**config.mk**
```make
export PLATFORM = ihp-sg13g2
export DESIGN_NAME = memory_arbiter_flat
export DESIGN_NICKNAME = d
export VERILOG_FILES = /design/src/rtl/limb_mem_pkg.sv /design/src/rtl/memory_arbiter_if.sv /design/src/rtl/fetch_starvation_guard.sv /design/src/rtl/memory_arbiter.sv /design/src/flat_wrapper.sv
export SDC_FILE = /design/constraint.sdc
export NUM_CORES = 1
export LEC_CHECK = 0
export BUFFER_PORTS_ARGS = -buffer_cell sg13g2_buf_2
export CAP_MARGIN = 20
export CORE_UTILIZATION = 34
export CTS_CLUSTER_DIAMETER = 100
export DETAILED_ROUTE_END_ITERATION = 10
export GPL_TIMING_DRIVEN = 0
export PLACE_DENSITY = 0.78
export REMOVE_ABC_BUFFERS = 1
export SLEW_MARGIN = 40
export SYNTH_ARGS = -nofsm -noshare
export SYNTH_HDL_FRONTEND = slang
export SYNTH_SLANG_ARGS = --single-unit
```
**constraint.sdc**
```tcl
create_clock -name clk -period 1.2 [get_ports clk]
set_input_delay 0.12 -clock clk [delete_from_list [all_inputs] [get_ports clk]]
set_output_delay 0.12 -clock clk [all_outputs]
set_load 0.05 [all_outputs]
```
**src/rtl/limb_mem_pkg.sv**
```systemverilog
`default_nettype none
// ============================================================================
// Module      : limb_mem_pkg
// Description : Shared constants and types for the memory arbiter slice:
//               bus widths, RAM depth and response-owner encoding.
// Revision    : 1.0 - initial release
// ============================================================================
package limb_mem_pkg;

    localparam int unsigned ADDR_W    = 32;
    localparam int unsigned WORD_W    = 32;
    localparam int unsigned MEM_DEPTH = 8192;

    // Who the RAM access issued last cycle belongs to.
    typedef enum logic [1:0] {
        OWN_NONE = 2'd0,
        OWN_IF   = 2'd1,
        OWN_D    = 2'd2
    } owner_e;

    // Unsigned range check of a word address against the RAM depth.
    function automatic logic addr_in_range(input logic [ADDR_W-1:0] addr,
                                           input int unsigned       depth);
        return addr < ADDR_W'(depth);
    endfunction

endpackage
`default_nettype wire

```
**src/rtl/memory_arbiter_if.sv**
```systemverilog
`default_nettype none
// ============================================================================
// Module      : memory_arbiter_if
// Description : Fetch port, data port and RAM-side signals of the memory
//               arbiter. The arbiter uses the slave view; requesters and the
//               RAM model use the master view.
// Revision    : 1.0 - initial release
// ============================================================================
interface memory_arbiter_if;
    import limb_mem_pkg::*;

    // Instruction-fetch port
    logic              if_req_valid;
    logic              if_req_ready;
    logic [ADDR_W-1:0] if_addr;
    logic              if_rsp_valid;
    logic [WORD_W-1:0] if_rsp_data;
    logic              if_rsp_err;

    // Data (load/store) port
    logic              d_req_valid;
    logic              d_req_ready;
    logic [ADDR_W-1:0] d_addr;
    logic [WORD_W-1:0] d_wdata;
    logic              d_we;
    logic              d_rsp_valid;
    logic [WORD_W-1:0] d_rsp_data;
    logic              d_rsp_err;

    // RAM side
    logic [ADDR_W-1:0] mem_a;
    logic [WORD_W-1:0] mem_din;
    logic              mem_rw;
    logic [WORD_W-1:0] mem_dout;

    modport slave (
        input  if_req_valid, if_addr,
        input  d_req_valid, d_addr, d_wdata, d_we,
        input  mem_dout,
        output if_req_ready, if_rsp_valid, if_rsp_data, if_rsp_err,
        output d_req_ready, d_rsp_valid, d_rsp_data, d_rsp_err,
        output mem_a, mem_din, mem_rw
    );

    modport master (
        output if_req_valid, if_addr,
        output d_req_valid, d_addr, d_wdata, d_we,
        output mem_dout,
        input  if_req_ready, if_rsp_valid, if_rsp_data, if_rsp_err,
        input  d_req_ready, d_rsp_valid, d_rsp_data, d_rsp_err,
        input  mem_a, mem_din, mem_rw
    );

endinterface
`default_nettype wire

```
**src/rtl/fetch_starvation_guard.sv**
```systemverilog
`default_nettype none
// ============================================================================
// Module      : fetch_starvation_guard
// Description : Counts consecutive data grants taken while a fetch waits and
//               forces the next grant to fetch once the limit is reached.
// Revision    : 1.0 - initial release
// ============================================================================
module fetch_starvation_guard #(
    parameter int unsigned STARVE_LIMIT = 4   // legal range 1..15
) (
    input  wire logic clk,
    input  wire logic rst_n,
    input  wire logic if_req_valid_i,
    input  wire logic d_grant_i,
    input  wire logic if_grant_i,
    output logic      fetch_force_o
);

    localparam logic [3:0] C_LIMIT = 4'(STARVE_LIMIT);

    logic [3:0] starve_cnt_q;
    logic [3:0] starve_cnt_d;

    // Next count: clear whenever fetch is served or stops asking, otherwise
    // count data wins that overtook it, saturating at the limit.
    always_comb begin
        starve_cnt_d = starve_cnt_q;
        if (if_grant_i || !if_req_valid_i) begin
            starve_cnt_d = 4'd0;
        end else if (d_grant_i && (starve_cnt_q < C_LIMIT)) begin
            starve_cnt_d = starve_cnt_q + 4'd1;
        end
    end

    // Counter register.
    always_ff @(posedge clk or negedge rst_n) begin
        if (!rst_n) begin
            starve_cnt_q <= 4'd0;
        end else begin
            starve_cnt_q <= starve_cnt_d;
        end
    end

    assign fetch_force_o = if_req_valid_i && (starve_cnt_q >= C_LIMIT);

endmodule
`default_nettype wire

```
**src/rtl/memory_arbiter.sv**
```systemverilog
`default_nettype none
// ============================================================================
// Module      : memory_arbiter
// Description : Shares one single-port RAM between the fetch and data paths.
//               Data has priority, bounded by a fetch starvation guard. One
//               access per cycle; the response returns to its owner one
//               cycle later. Out-of-range addresses never reach the RAM.
// Revision    : 1.0 - initial release
// ============================================================================
module memory_arbiter
    import limb_mem_pkg::*;
#(
    parameter int unsigned DEPTH        = MEM_DEPTH,
    parameter int unsigned STARVE_LIMIT = 4
) (
    input  wire logic        clk,
    input  wire logic        rst_n,
    memory_arbiter_if.slave  bus
);

    logic              active_q;
    logic              fetch_force;
    logic              d_grant;
    logic              if_grant;
    logic [ADDR_W-1:0] grant_addr;
    logic              grant_in_range;
    logic              issue;
    logic [ADDR_W-1:0] mem_a_q;

    owner_e            owner_q,    owner_d;
    logic              err_q,      err_d;
    logic              is_write_q, is_write_d;
    logic [WORD_W-1:0] rsp_data;

    // Grants are enabled from the first clock edge after reset release, so
    // reset deassertion is only ever observed synchronously by the datapath.
    // Assertion drops the enable immediately, which cancels any grant (and
    // RAM write) being presented in that cycle.
    always_ff @(posedge clk or negedge rst_n) begin
        if (!rst_n) begin
            active_q <= 1'b0;
        end else begin
            active_q <= 1'b1;
        end
    end

    fetch_starvation_guard #(
        .STARVE_LIMIT (STARVE_LIMIT)
    ) u_guard (
        .clk            (clk),
        .rst_n          (rst_n),
        .if_req_valid_i (bus.if_req_valid),
        .d_grant_i      (d_grant),
        .if_grant_i     (if_grant),
        .fetch_force_o  (fetch_force)
    );

    // Data wins unless the guard says fetch has waited long enough.
    assign d_grant  = active_q && bus.d_req_valid && !fetch_force;
    assign if_grant = active_q && bus.if_req_valid && !d_grant;

    assign bus.d_req_ready  = d_grant;
    assign bus.if_req_ready = if_grant;

    assign grant_addr     = d_grant ? bus.d_addr : bus.if_addr;
    assign grant_in_range = addr_in_range(grant_addr, DEPTH);
    assign issue          = (d_grant || if_grant) && grant_in_range;

    // RAM drive: the address only moves on an issued access, so an idle or
    // rejected cycle re-reads the last location and never writes.
    assign bus.mem_a   = issue ? grant_addr : mem_a_q;
    assign bus.mem_rw  = issue && d_grant && bus.d_we;
    assign bus.mem_din = (issue && d_grant) ? bus.d_wdata : '0;

    // Remember the driven RAM address for cycles without an access.
    always_ff @(posedge clk or negedge rst_n) begin
        if (!rst_n) begin
            mem_a_q <= '0;
        end else begin
            mem_a_q <= bus.mem_a;
        end
    end

    // Response bookkeeping captured at grant time.
    always_comb begin
        owner_d    = OWN_NONE;
        err_d      = 1'b0;
        is_write_d = 1'b0;
        if (d_grant) begin
            owner_d    = OWN_D;
            err_d      = !grant_in_range;
            is_write_d = bus.d_we;
        end else if (if_grant) begin
            owner_d    = OWN_IF;
            err_d      = !grant_in_range;
        end
    end

    // Response tracking registers.
    always_ff @(posedge clk or negedge rst_n) begin
        if (!rst_n) begin
            owner_q    <= OWN_NONE;
            err_q      <= 1'b0;
            is_write_q <= 1'b0;
        end else begin
            owner_q    <= owner_d;
            err_q      <= err_d;
            is_write_q <= is_write_d;
        end
    end

    // Read data is only meaningful for an in-range read; stores and errors
    // return zero.
    assign rsp_data = ((owner_q != OWN_NONE) && !err_q && !is_write_q)
                      ? bus.mem_dout : '0;

    assign bus.if_rsp_valid = (owner_q == OWN_IF);
    assign bus.if_rsp_err   = (owner_q == OWN_IF) && err_q;
    assign bus.if_rsp_data  = (owner_q == OWN_IF) ? rsp_data : '0;

    assign bus.d_rsp_valid  = (owner_q == OWN_D);
    assign bus.d_rsp_err    = (owner_q == OWN_D) && err_q;
    assign bus.d_rsp_data   = (owner_q == OWN_D) ? rsp_data : '0;

endmodule
`default_nettype wire

```
**src/flat_wrapper.sv**
```systemverilog
// flat-port wrapper written by rule: the top's interface ports become plain ports
module memory_arbiter_flat import limb_mem_pkg::*;
#(
    parameter int unsigned DEPTH        = MEM_DEPTH,
    parameter int unsigned STARVE_LIMIT = 4
)
  (clk, rst_n, bus_if_req_valid, bus_if_addr, bus_d_req_valid, bus_d_addr, bus_d_wdata, bus_d_we, bus_mem_dout, bus_if_req_ready, bus_if_rsp_valid, bus_if_rsp_data, bus_if_rsp_err, bus_d_req_ready, bus_d_rsp_valid, bus_d_rsp_data, bus_d_rsp_err, bus_mem_a, bus_mem_din, bus_mem_rw);
  memory_arbiter_if bus_i ();
  input  wire logic clk;
  input  wire logic rst_n;
  input wire logic [$bits(bus_i.if_req_valid)-1:0] bus_if_req_valid;
  input wire logic [$bits(bus_i.if_addr)-1:0] bus_if_addr;
  input wire logic [$bits(bus_i.d_req_valid)-1:0] bus_d_req_valid;
  input wire logic [$bits(bus_i.d_addr)-1:0] bus_d_addr;
  input wire logic [$bits(bus_i.d_wdata)-1:0] bus_d_wdata;
  input wire logic [$bits(bus_i.d_we)-1:0] bus_d_we;
  input wire logic [$bits(bus_i.mem_dout)-1:0] bus_mem_dout;
  output wire logic [$bits(bus_i.if_req_ready)-1:0] bus_if_req_ready;
  output wire logic [$bits(bus_i.if_rsp_valid)-1:0] bus_if_rsp_valid;
  output wire logic [$bits(bus_i.if_rsp_data)-1:0] bus_if_rsp_data;
  output wire logic [$bits(bus_i.if_rsp_err)-1:0] bus_if_rsp_err;
  output wire logic [$bits(bus_i.d_req_ready)-1:0] bus_d_req_ready;
  output wire logic [$bits(bus_i.d_rsp_valid)-1:0] bus_d_rsp_valid;
  output wire logic [$bits(bus_i.d_rsp_data)-1:0] bus_d_rsp_data;
  output wire logic [$bits(bus_i.d_rsp_err)-1:0] bus_d_rsp_err;
  output wire logic [$bits(bus_i.mem_a)-1:0] bus_mem_a;
  output wire logic [$bits(bus_i.mem_din)-1:0] bus_mem_din;
  output wire logic [$bits(bus_i.mem_rw)-1:0] bus_mem_rw;
  assign bus_i.if_req_valid = bus_if_req_valid;
  assign bus_i.if_addr = bus_if_addr;
  assign bus_i.d_req_valid = bus_d_req_valid;
  assign bus_i.d_addr = bus_d_addr;
  assign bus_i.d_wdata = bus_d_wdata;
  assign bus_i.d_we = bus_d_we;
  assign bus_i.mem_dout = bus_mem_dout;
  assign bus_if_req_ready = bus_i.if_req_ready;
  assign bus_if_rsp_valid = bus_i.if_rsp_valid;
  assign bus_if_rsp_data = bus_i.if_rsp_data;
  assign bus_if_rsp_err = bus_i.if_rsp_err;
  assign bus_d_req_ready = bus_i.d_req_ready;
  assign bus_d_rsp_valid = bus_i.d_rsp_valid;
  assign bus_d_rsp_data = bus_i.d_rsp_data;
  assign bus_d_rsp_err = bus_i.d_rsp_err;
  assign bus_mem_a = bus_i.mem_a;
  assign bus_mem_din = bus_i.mem_din;
  assign bus_mem_rw = bus_i.mem_rw;
  memory_arbiter #(.DEPTH(DEPTH), .STARVE_LIMIT(STARVE_LIMIT)) u_core (.clk(clk), .rst_n(rst_n), .bus(bus_i));
endmodule
```
==> results.cfg, run 1 <==
[run_status]
outcome = finished with violations
violations = negative setup slack

[worst_setup_path]
end_kind = output pin
required_ns = 1.08
arrival_ns = 1.60
cp_max_fo = 8
r2r_setup_slack_ns = -0.27
cp-start-kind = register
rr_endpoint = u_core.mem_a_q[1]$_DFF_PN0_
rr_worst_depth = 12
crit_type = reg -> out
r2r-start = u_core.u_guard.starve_cnt_q[2]$_DFFE_PN0P_

[sta]
setup_viol = 110
setup_slack_ns = -0.521
clock.fmax_ghz = 0.581
tightest_slew_ns = 0.245
slew_viol_final = 0
hold_viol = 0
finalCriticalPeriod_ns = 1.72
period_share = 1.43
rsz0062_at_grt = true
drv_fanout = 0
slew_headroom = 0.902
finClkSkew_ns = 0.00307

[routing]
vias = 3242
drcViolationCount = 0
ant_nets = 0
drtIter0Drc = 391
wl_per_cell_um = 35.9
firstDrtPassIters = 5
routed_wirelength_um = 21000
vias_per_cell = 5.54

[layout]
fin_util = 0.810
layout.nets = 713
seq_area_sq_um = 2010
areaGrowthSynthToFinish_pct = 128
mostFrequentLayoutCells = 162 x buf_2, 125 x buf_8, 88 x and2_1
antennaDiodeCount = 0
multiInputGateArea_sq_um = 2030
mostFrequentLayoutCell = buf_2
fill_cells = 375
drive_above_1_share = 0.624

[synthesis]
synth_cell_types = 19
synth_top_area_share = 0.487
synth_top_area_cell = dfrbpq_1
syn_inst = 248
synth_area_per_cell_sq_um = 16.6
synth-seq-cells = 41
ys_top_cells_by_area = dfrbpq_1 49%, and2_1 27%, mux2_1 12%
yosys_warnings = 1
ys_seq_area_frac = 0.487
syn_area_sq_um = 4130

[global_route]
grt_pass1_wl_um = 26500
grt_max_degree = 9
grt_usage = 0.117
gr-total-overflow = 0
grt_pass1_vias = 3024
antenna_found_initial = 0

[placement]
place_congestion = 0.665
hpwl_um = 14100
portBuffers = 267

[clock_network]
ctsLongestPathBuffers = 2
clockRootBuffer = buf_4
htreeDepth = 3
clk_pin_slew_ns = 0.04
cts_tree = built
cts_buffers = 9
clkSinkCount = 41
clk_latency_ns = 0.22

[hold_path]
holdPathEnd = u_core.is_write_q$_DFF_PN0_
min-delay-start = bus_d_we
min_path_cells = 2
hold_path_class = in -> reg

[floorplan]
io_pins = 268
initial_utilization = 0.355
die_w_um = 145
dieArea_sq_um = 21100
tap_cells = 0
num_rows = 28
core_sq_um = 11600
die_h_um = 145

[job]
max-cap-violations = 0

[pwr]
ir_drop_mv = 4.90
p_per_area_nw_per_um2 = 324
total_power_mw = 3.05
leakage_nw = 297
critical path, stage by stage, from the launching register on:
cell and delay, ns:
dfrbpq_2 0.19, o21ai_1 0.10, nand3_1 0.11, buf_4 0.11, nor3_2 0.08, buf_2 0.11
buf_8 0.07, o21ai_1 0.06, buf_2 0.11, buf_8 0.09, buf_16 0.07, mux2_1 0.17
buf_8 0.11
power breakdown:
part | total (mW) | internal [mW] | switching (mW)
clock | 0.613 | 0.293 | 0.320
combinational | 0.582 | 0.305 | 0.277
sequential | 1.86 | 1.85 | 0.00584
timing repair:
| item | CTS | global route |
|---|---|---|
| gates resized for setup | 241 | 124 |
| hold buffers | 0 | 0 |
| pin swaps | 26 | 46 |
| cloned | 0 | 0 |
| endpoints found under the setup margin | 159 | 150 |
| setup buffers | 43 | 21 |
layout make-up:
| cell class | count | share of cell area |
|---|---|---|
| Timing Repair Buffer | 338 | 0.549 |
| Multi-Input combinational cell | 185 | 0.216 |
| Sequential cell | 41 | 0.214 |
| Clock buffer | 9 | 0.0139 |
| Clock inverter | 7 | 0.00404 |
| Inverter | 4 | 0.00250 |
| Tie cell | 1 | 0.000770 |
synth_stat cells (all sizes together):
master and instances:
inv 4, and2 124, nand3 3, tiehi 1, nand2 4, nor2 1
a22oi 1, buf 17, nor2b 3, nor4 8, o21ai 5, mux2 28
dfrbpq 41, and3 2, nor3 6
registers in the layout (all words and copies together) (netlist names):
signal,cells
u_core.mem_a_q,32
u_core.u_guard.starve_cnt_q,4
u_core.owner_q,2
u_core.active_q,1
u_core.err_q,1
u_core.is_write_q,1
worst max path at each step:
stage	startpoint	endpoint	slack, ns
floorplan	u_core.u_guard.starve_cnt_q[2]$_DFFE_PN0P_	u_core.mem_a_q[0]$_DFF_PN0_	-1.16
global placement	u_core.u_guard.starve_cnt_q[2]$_DFFE_PN0P_	bus_mem_a[2]	-1.59
detailed placement	u_core.u_guard.starve_cnt_q[2]$_DFFE_PN0P_	bus_mem_a[4]	-0.84
CTS	u_core.u_guard.starve_cnt_q[3]$_DFFE_PN0P_	bus_mem_a[4]	-0.50
global route	u_core.u_guard.starve_cnt_q[2]$_DFFE_PN0P_	bus_mem_a[1]	-0.64
finish	u_core.u_guard.starve_cnt_q[2]$_DFFE_PN0P_	bus_mem_a[1]	-0.52
layer usage:
metal | up-vias | wire length (um) | part of all wire | global-route usage
Metal3 | 185 | 7640 | 0.36 | 0.151
Metal2 | 1555 | 11700 | 0.56 | 0.335
Metal5 | - | 0 | 0 | 0
Metal1 | 1502 | - | - | -
Metal4 | 0 | 1640 | 0.078 | 0.00436
through the flow:
stage / TNS [ns] / instance area [sq um] / instances / setup WS (ns) / hold WS (ns)
2_1_floorplan: -91.07 / 3990 / 231 / -1.16 / 0.207
3_3_place_gp: -108.79 / 6420 / 498 / -1.59 / 0.263
3_5_place_dp: -42.89 / 6640 / 529 / -0.837 / 0.262
4_1_cts: -28.73 / 8640 / 577 / -0.498 / 0.0458
5_1_grt: -41.03 / 9420 / 585 / -0.643 / 0.0502
6_report: -27.78 / 9420 / 585 / -0.521 / 0.0556
cells by family (layout without fill, tap and decap cells):
family,after synthesis,in the layout,synth area share
other cells,1,1,0.00176
buf+inv,21,358,0.0382
compound gates,6,6,0.0136
mux,28,28,0.123
simple gates,151,151,0.337
flops,41,41,0.487
(Power assumes the default switching activity.)
==> inputs of run 2 (changes only) <==
--- a/config.mk
+++ b/config.mk
@@ -7,11 +7,11 @@
 export LEC_CHECK = 0
 export BUFFER_PORTS_ARGS = -buffer_cell sg13g2_buf_2
 export CAP_MARGIN = 20
-export CORE_UTILIZATION = 34
+export CORE_UTILIZATION = 41
 export CTS_CLUSTER_DIAMETER = 100
 export DETAILED_ROUTE_END_ITERATION = 10
 export GPL_TIMING_DRIVEN = 0
-export PLACE_DENSITY = 0.78
+export PLACE_DENSITY = 0.88
 export REMOVE_ABC_BUFFERS = 1
 export SLEW_MARGIN = 40
 export SYNTH_ARGS = -nofsm -noshare
==> constraint.sdc (replaced) <==
create_clock -name clk -period 2.2 [get_ports clk]
set_input_delay 0.22 -clock clk [delete_from_list [all_inputs] [get_ports clk]]
set_output_delay 0.22 -clock clk [all_outputs]
set_load 0.05 [all_outputs]
==> run 2 against run 1 <==
Compared with the run above: the run now ends clean; setup slack improved by 0.69 ns; wire length down 23%; non-clock buffer count decreased by 36; global-route usage is 0.28 points lower; first-iteration DRC count fell by 56%; sequential share of layout area increased by 7.9 points; via count is 13% lower; core utilization fell by 11 points; critical path type unchanged.
==> results.cfg, run 2 (synthesized netlist as in run 1, its figures left out) <==
[run_status]
outcome = finished clean

[layout]
fill_cells = 494
reg.largest.list = u_core.mem_a_q (32), u_core.u_guard.starve_cnt_q (4), u_core.owner_q (2)
layout.nets = 677
drive_above_1_share = 0.515
largest_register_ffs = 32
antennaDiodeCount = 0
largest_register = u_core.mem_a_q
multiInputGateArea_sq_um = 1950
mostFrequentLayoutCells = 270 x buf_2, 124 x and2_1, 41 x dfrbpq_1
fin_util = 0.699
areaGrowthSynthToFinish_pct = 66.2
mostFrequentLayoutCell = buf_2
seq_area_sq_um = 2010

[routing]
routed_wirelength_um = 16200
wl_metal4_um = 476
wl_metal3_um = 6410
firstDrtPassIters = 5
ant_nets = 0
drcViolationCount = 0
wl_metal2_um = 9260
vias_per_cell = 5.16
wl_per_cell_um = 29.4
vias = 2832
drtIter0Drc = 173

[sta]
setup_viol = 0
tightest_slew_ns = 0.242
slew_viol_final = 0
clock.fmax_ghz = 0.492
hold_viol = 0
period_share = 0.924
finClkSkew_ns = 0.00417
slew_headroom = 0.904
finalCriticalPeriod_ns = 2.03
drv_fanout = 0

[floorplan]
die_h_um = 135
tap_cells = 0
die_w_um = 135
core_sq_um = 9810
num_rows = 26
initial_utilization = 0.421
dieArea_sq_um = 18300
io_pins = 268

[pwr]
leakage_nw = 235
ir_drop_mv = 2.40
total_power_mw = 1.58
p_per_area_nw_per_um2 = 230

[worst_setup_path]
crit_type = reg -> out
required_ns = 1.98
cp_slowest_cell = dfrbpq_1
crit_chain = o21ai_1 > nand3_1 > buf_1 > nor3_2 > buf_2 > o21ai_1 > buf_2 > buf_2 > buf_1 > mux2_1 > buf_2
cp_max_fo = 8
cp-start-kind = register
max_stage_delay_ns = 0.19
arrival_ns = 1.81
r2r_setup_slack_ns = 0.64
end_kind = output pin
crit_top_cell = buf_2

[job]
max-cap-violations = 0

[clock_network]
clk_latency_ns = 0.22
htreeDepth = 3
clockRootBuffer = buf_4
clk_pin_slew_ns = 0.04
cts_buffers = 9
clkSinkCount = 41
ctsLongestPathBuffers = 2
cts_tree = built

[global_route]
grt_usage = 0.114
gr-total-overflow = 0
antenna_found_initial = 0
grt_pass1_vias = 2840
grt_max_degree = 9
grt_pass1_wl_um = 22300

[placement]
portBuffers = 267
hpwl_um = 14300
place_congestion = 0.544

[hold_path]
hold_path_class = in -> reg
==> run 2: changes by cell type in the layout (fill, tap and decap cells not counted), sizes merged <==
cell / previous run / this run
buf: 347 / 311
==> run 2: critical path, delay by kind of cell, from the launching register on <==
family                 cells  cell delay, ns
DFF                        1            0.19
AOI/OAI and AO/OA          2            0.17
muxes                      1            0.17
and+or+nand+nor            2            0.25
buffers and inverters      6            0.81
==> run 2: cell type report <==
type | instances | area share
multi-input cells | 185 | 0.285
clock inverters | 7 | 0.00556
inverters | 4 | 0.00344
flip-flops and latches | 41 | 0.293
repair buffers | 302 | 0.393
clock buffers | 9 | 0.0190
tie cells | 1 | 0.00106
==> run 2: path summary, 6_finish.rpt <==
check	from	to	cells after the start
worst max-delay path	u_core.u_guard.starve_cnt_q[2]$_DFFE_PN0P_	bus_mem_a[5]	11
worst min-delay path	bus_d_we	u_core.is_write_q$_DFF_PN0_	2
worst max register to register	u_core.u_guard.starve_cnt_q[2]$_DFFE_PN0P_	u_core.mem_a_q[9]$_DFF_PN0_	10
worst min register to register	u_core.mem_a_q[30]$_DFF_PN0_	u_core.mem_a_q[30]$_DFF_PN0_	1
max in group asynchronous	rst_n	u_core.mem_a_q[31]$_DFF_PN0_	5
min in group asynchronous	rst_n	u_core.mem_a_q[3]$_DFF_PN0_	3
==> run 2: repair_timing <==
action / in CTS / in global routing
setup endpoints to repair: 14 / 12
gates resized for setup: 2 / 4
setup buffers: 1 / 1
hold buffers: 0 / 0
pin swaps: 1 / 1
==> run 2: stage by stage <==
step	setup WS, ns	TNS, ns	hold slack, ns	cells	instance area, sq um
6_report	0.168	0	0.157	549	6860
5_1_grt	-0.00767	-0.0164	0.136	549	6860
4_1_cts	0.0306	0	0.148	548	6830
3_5_place_dp	-0.0360	-0.101	0.262	531	6660
3_3_place_gp	-0.778	-39.58	0.262	498	6420
2_1_floorplan	-0.207	-10.42	0.260	231	3990
==> run 2: per-layer routing <==
layer   share of wire  GRT usage
Metal4          0.029          0
Metal3           0.40      0.155
Metal2           0.57      0.320
Metal5              0          0
==> run 2: report_power, final <==
group	switching [mW]	total, mW	internal [mW]
logic	0.128	0.238	0.110
clock network	0.166	0.325	0.160
registers	0.00264	1.01	1.01
==> inputs of run 3 (changes only) <==
--- a/config.mk
+++ b/config.mk
@@ -7,11 +7,13 @@
 export LEC_CHECK = 0
 export BUFFER_PORTS_ARGS = -buffer_cell sg13g2_buf_2
 export CAP_MARGIN = 20
-export CORE_UTILIZATION = 41
+export CELL_PAD_IN_SITES_DETAIL_PLACEMENT = 0
+export CELL_PAD_IN_SITES_GLOBAL_PLACEMENT = 1
+export CORE_UTILIZATION = 28
 export CTS_CLUSTER_DIAMETER = 100
 export DETAILED_ROUTE_END_ITERATION = 10
 export GPL_TIMING_DRIVEN = 0
-export PLACE_DENSITY = 0.88
+export PLACE_DENSITY_LB_ADDON = 0.1
 export REMOVE_ABC_BUFFERS = 1
 export SLEW_MARGIN = 40
 export SYNTH_ARGS = -nofsm -noshare
==> run 3 against run 2 <==
Compared with the run above: fmax up 2.7%; setup slack better by 0.054 ns; sequential power about the same; hold slack better by 0.0026 ns; critical path depth up 1; power down 0.33%; via count down 8.0%; critical endpoint is now bus_mem_a[19].
==> results.cfg, run 3 (synthesized netlist as in run 1, its figures left out) <==
[run_status]
outcome = finished clean

[routing]
highest_layer = Metal4
drtIter0Drc = 101
drcViolationCount = 0
routed_wirelength_um = 15800
wl_metal4_um = 282
wl_metal3_um = 6400
wl_per_cell_um = 28.8
firstDrtPassIters = 4
wl_metal2_um = 9080
vias_per_cell = 4.75
ant_nets = 0
vias = 2605

[sta]
setup_viol = 0
slew_viol_final = 0
hold_viol = 0
period_share = 0.899
finalCriticalPeriod_ns = 1.98
slew_headroom = 0.914
clock.fmax_ghz = 0.505
tightest_slew_ns = 0.217
finClkSkew_ns = 0.00432
rsz0062_at_grt = false
drv_fanout = 0

[clock_network]
cts_buffers = 9
cts_tree = built
htreeDepth = 3
clk_pin_slew_ns = 0.04
ctsLongestPathBuffers = 2
clockRootBuffer = buf_4
clk_latency_ns = 0.22
clkSinkCount = 41

[worst_setup_path]
rr_worst_depth = 11
crit_end = bus_mem_a[19]
path_buf_inv = 7
cp_max_fo = 8
startpoint = u_core.u_guard.starve_cnt_q[2]$_DFFE_PN0P_
rr_endpoint = u_core.mem_a_q[19]$_DFF_PN0_
max_stage_delay_ns = 0.20
crit_chain = o21ai_1 > nand3_1 > buf_1 > inv_4 > buf_4 > nor3_1 > o21ai_1 > buf_2 > buf_4 > buf_1 > and2_1 > buf_2
crit_family = buffers and inverters
r2r_setup_slack_ns = 0.69
crit_type = reg -> out
arrival_ns = 1.76
cp.depth = 12
cp_slowest_cell = dfrbpq_1
r2r-start = u_core.u_guard.starve_cnt_q[2]$_DFFE_PN0P_
required_ns = 1.98
cp-start-kind = register
end_kind = output pin

[layout]
mostFrequentLayoutCell = buf_2
reg.largest.list = u_core.mem_a_q (32), u_core.u_guard.starve_cnt_q (4), u_core.owner_q (2)
drive_above_1_share = 0.518
layout.nets = 676
mostFrequentLayoutCells = 271 x buf_2, 124 x and2_1, 41 x dfrbpq_1
largest_register = u_core.mem_a_q
areaGrowthSynthToFinish_pct = 66.1
largest_register_ffs = 32
design_area_sq_um = 6860
antennaDiodeCount = 0
fill_cells = 886

[global_route]
gr-total-overflow = 0
grt_pass1_wl_um = 22000
grt_usage = 0.0831
grt_pass1_vias = 2760
grt_max_degree = 9
antenna_found_initial = 0

[floorplan]
core_sq_um = 14200
die_h_um = 156
initial_utilization = 0.291
tap_cells = 0
dieArea_sq_um = 24500
io_pins = 268
die_w_um = 156
num_rows = 31

[pwr]
total_power_mw = 1.57
p_per_area_nw_per_um2 = 229
leakage_nw = 498
ir_drop_mv = 4.22

[job]
max-cap-violations = 0

[placement]
hpwl_um = 14000
place_congestion = 0.633
place_area_sq_um = 6640
portBuffers = 267

[hold_path]
hold_path_class = in -> reg
run 3: cell types whose count changed in the layout (fill, tap and decap cells not counted), sizes merged:
| cell | delta |
|---|---|
| buf | -1 |
run 3: how the worst min path moves through the flow:
stage / startpoint / to / depth (start not counted)
finish: bus_d_we / u_core.is_write_q$_DFF_PN0_ / 2
floorplan: u_core.u_guard.starve_cnt_q[3]$_DFFE_PN0P_ / u_core.u_guard.starve_cnt_q[3]$_DFFE_PN0P_ / 1
CTS: bus_d_we / u_core.is_write_q$_DFF_PN0_ / 2
detailed placement: u_core.mem_a_q[15]$_DFF_PN0_ / u_core.mem_a_q[15]$_DFF_PN0_ / 1
global placement: u_core.mem_a_q[30]$_DFF_PN0_ / u_core.mem_a_q[30]$_DFF_PN0_ / 1
global route: bus_d_we / u_core.is_write_q$_DFF_PN0_ / 2
run 3: final cells by class:
class	count	area (sq um)	area share
timing repair buffer	301	2690	0.392
clock buffer	9	131	0.0191
clock inverter	7	38.1	0.00556
inverter	4	27.2	0.00397
tie	1	7.26	0.00106
sequential	41	2010	0.293
multi-input combinational	185	1950	0.285
run 3: metrics by stage:
stage | TNS, ns | hold WS [ns] | utilization | setup slack [ns] | instances
final | 0 | 0.160 | 0.484 | 0.221 | 548
after global routing | 0 | 0.145 | 0.484 | 0.0846 | 548
after CTS | 0 | 0.148 | 0.481 | 0.000612 | 545
after detailed placement | -5.98 | 0.262 | 0.469 | -0.296 | 529
after global placement | -51.93 | 0.263 | 0.453 | -0.987 | 498
after floorplan | -10.42 | 0.260 | - | -0.207 | 231
run 3: timing repair:
item	in CTS	in global routing
endpoints found under the setup margin	32	24
cloned	0	0
gates resized for setup	5	4
hold buffers	0	0
setup buffers	1	3
pin swaps	1	1
run 3: power by group:
group | internal [mW] | total (mW) | switching (mW)
sequential | 1.01 | 1.01 | 0.00253
clock | 0.160 | 0.323 | 0.163
combinational | 0.110 | 0.234 | 0.124
total | 1.28 | 1.57 | 0.290
run 3: layer usage:
layer	GRT usage	vias up
Metal2	0.223	1157
Metal4	0	0
Metal3	0.121	25
Metal5	0	-
Metal1	-	1423
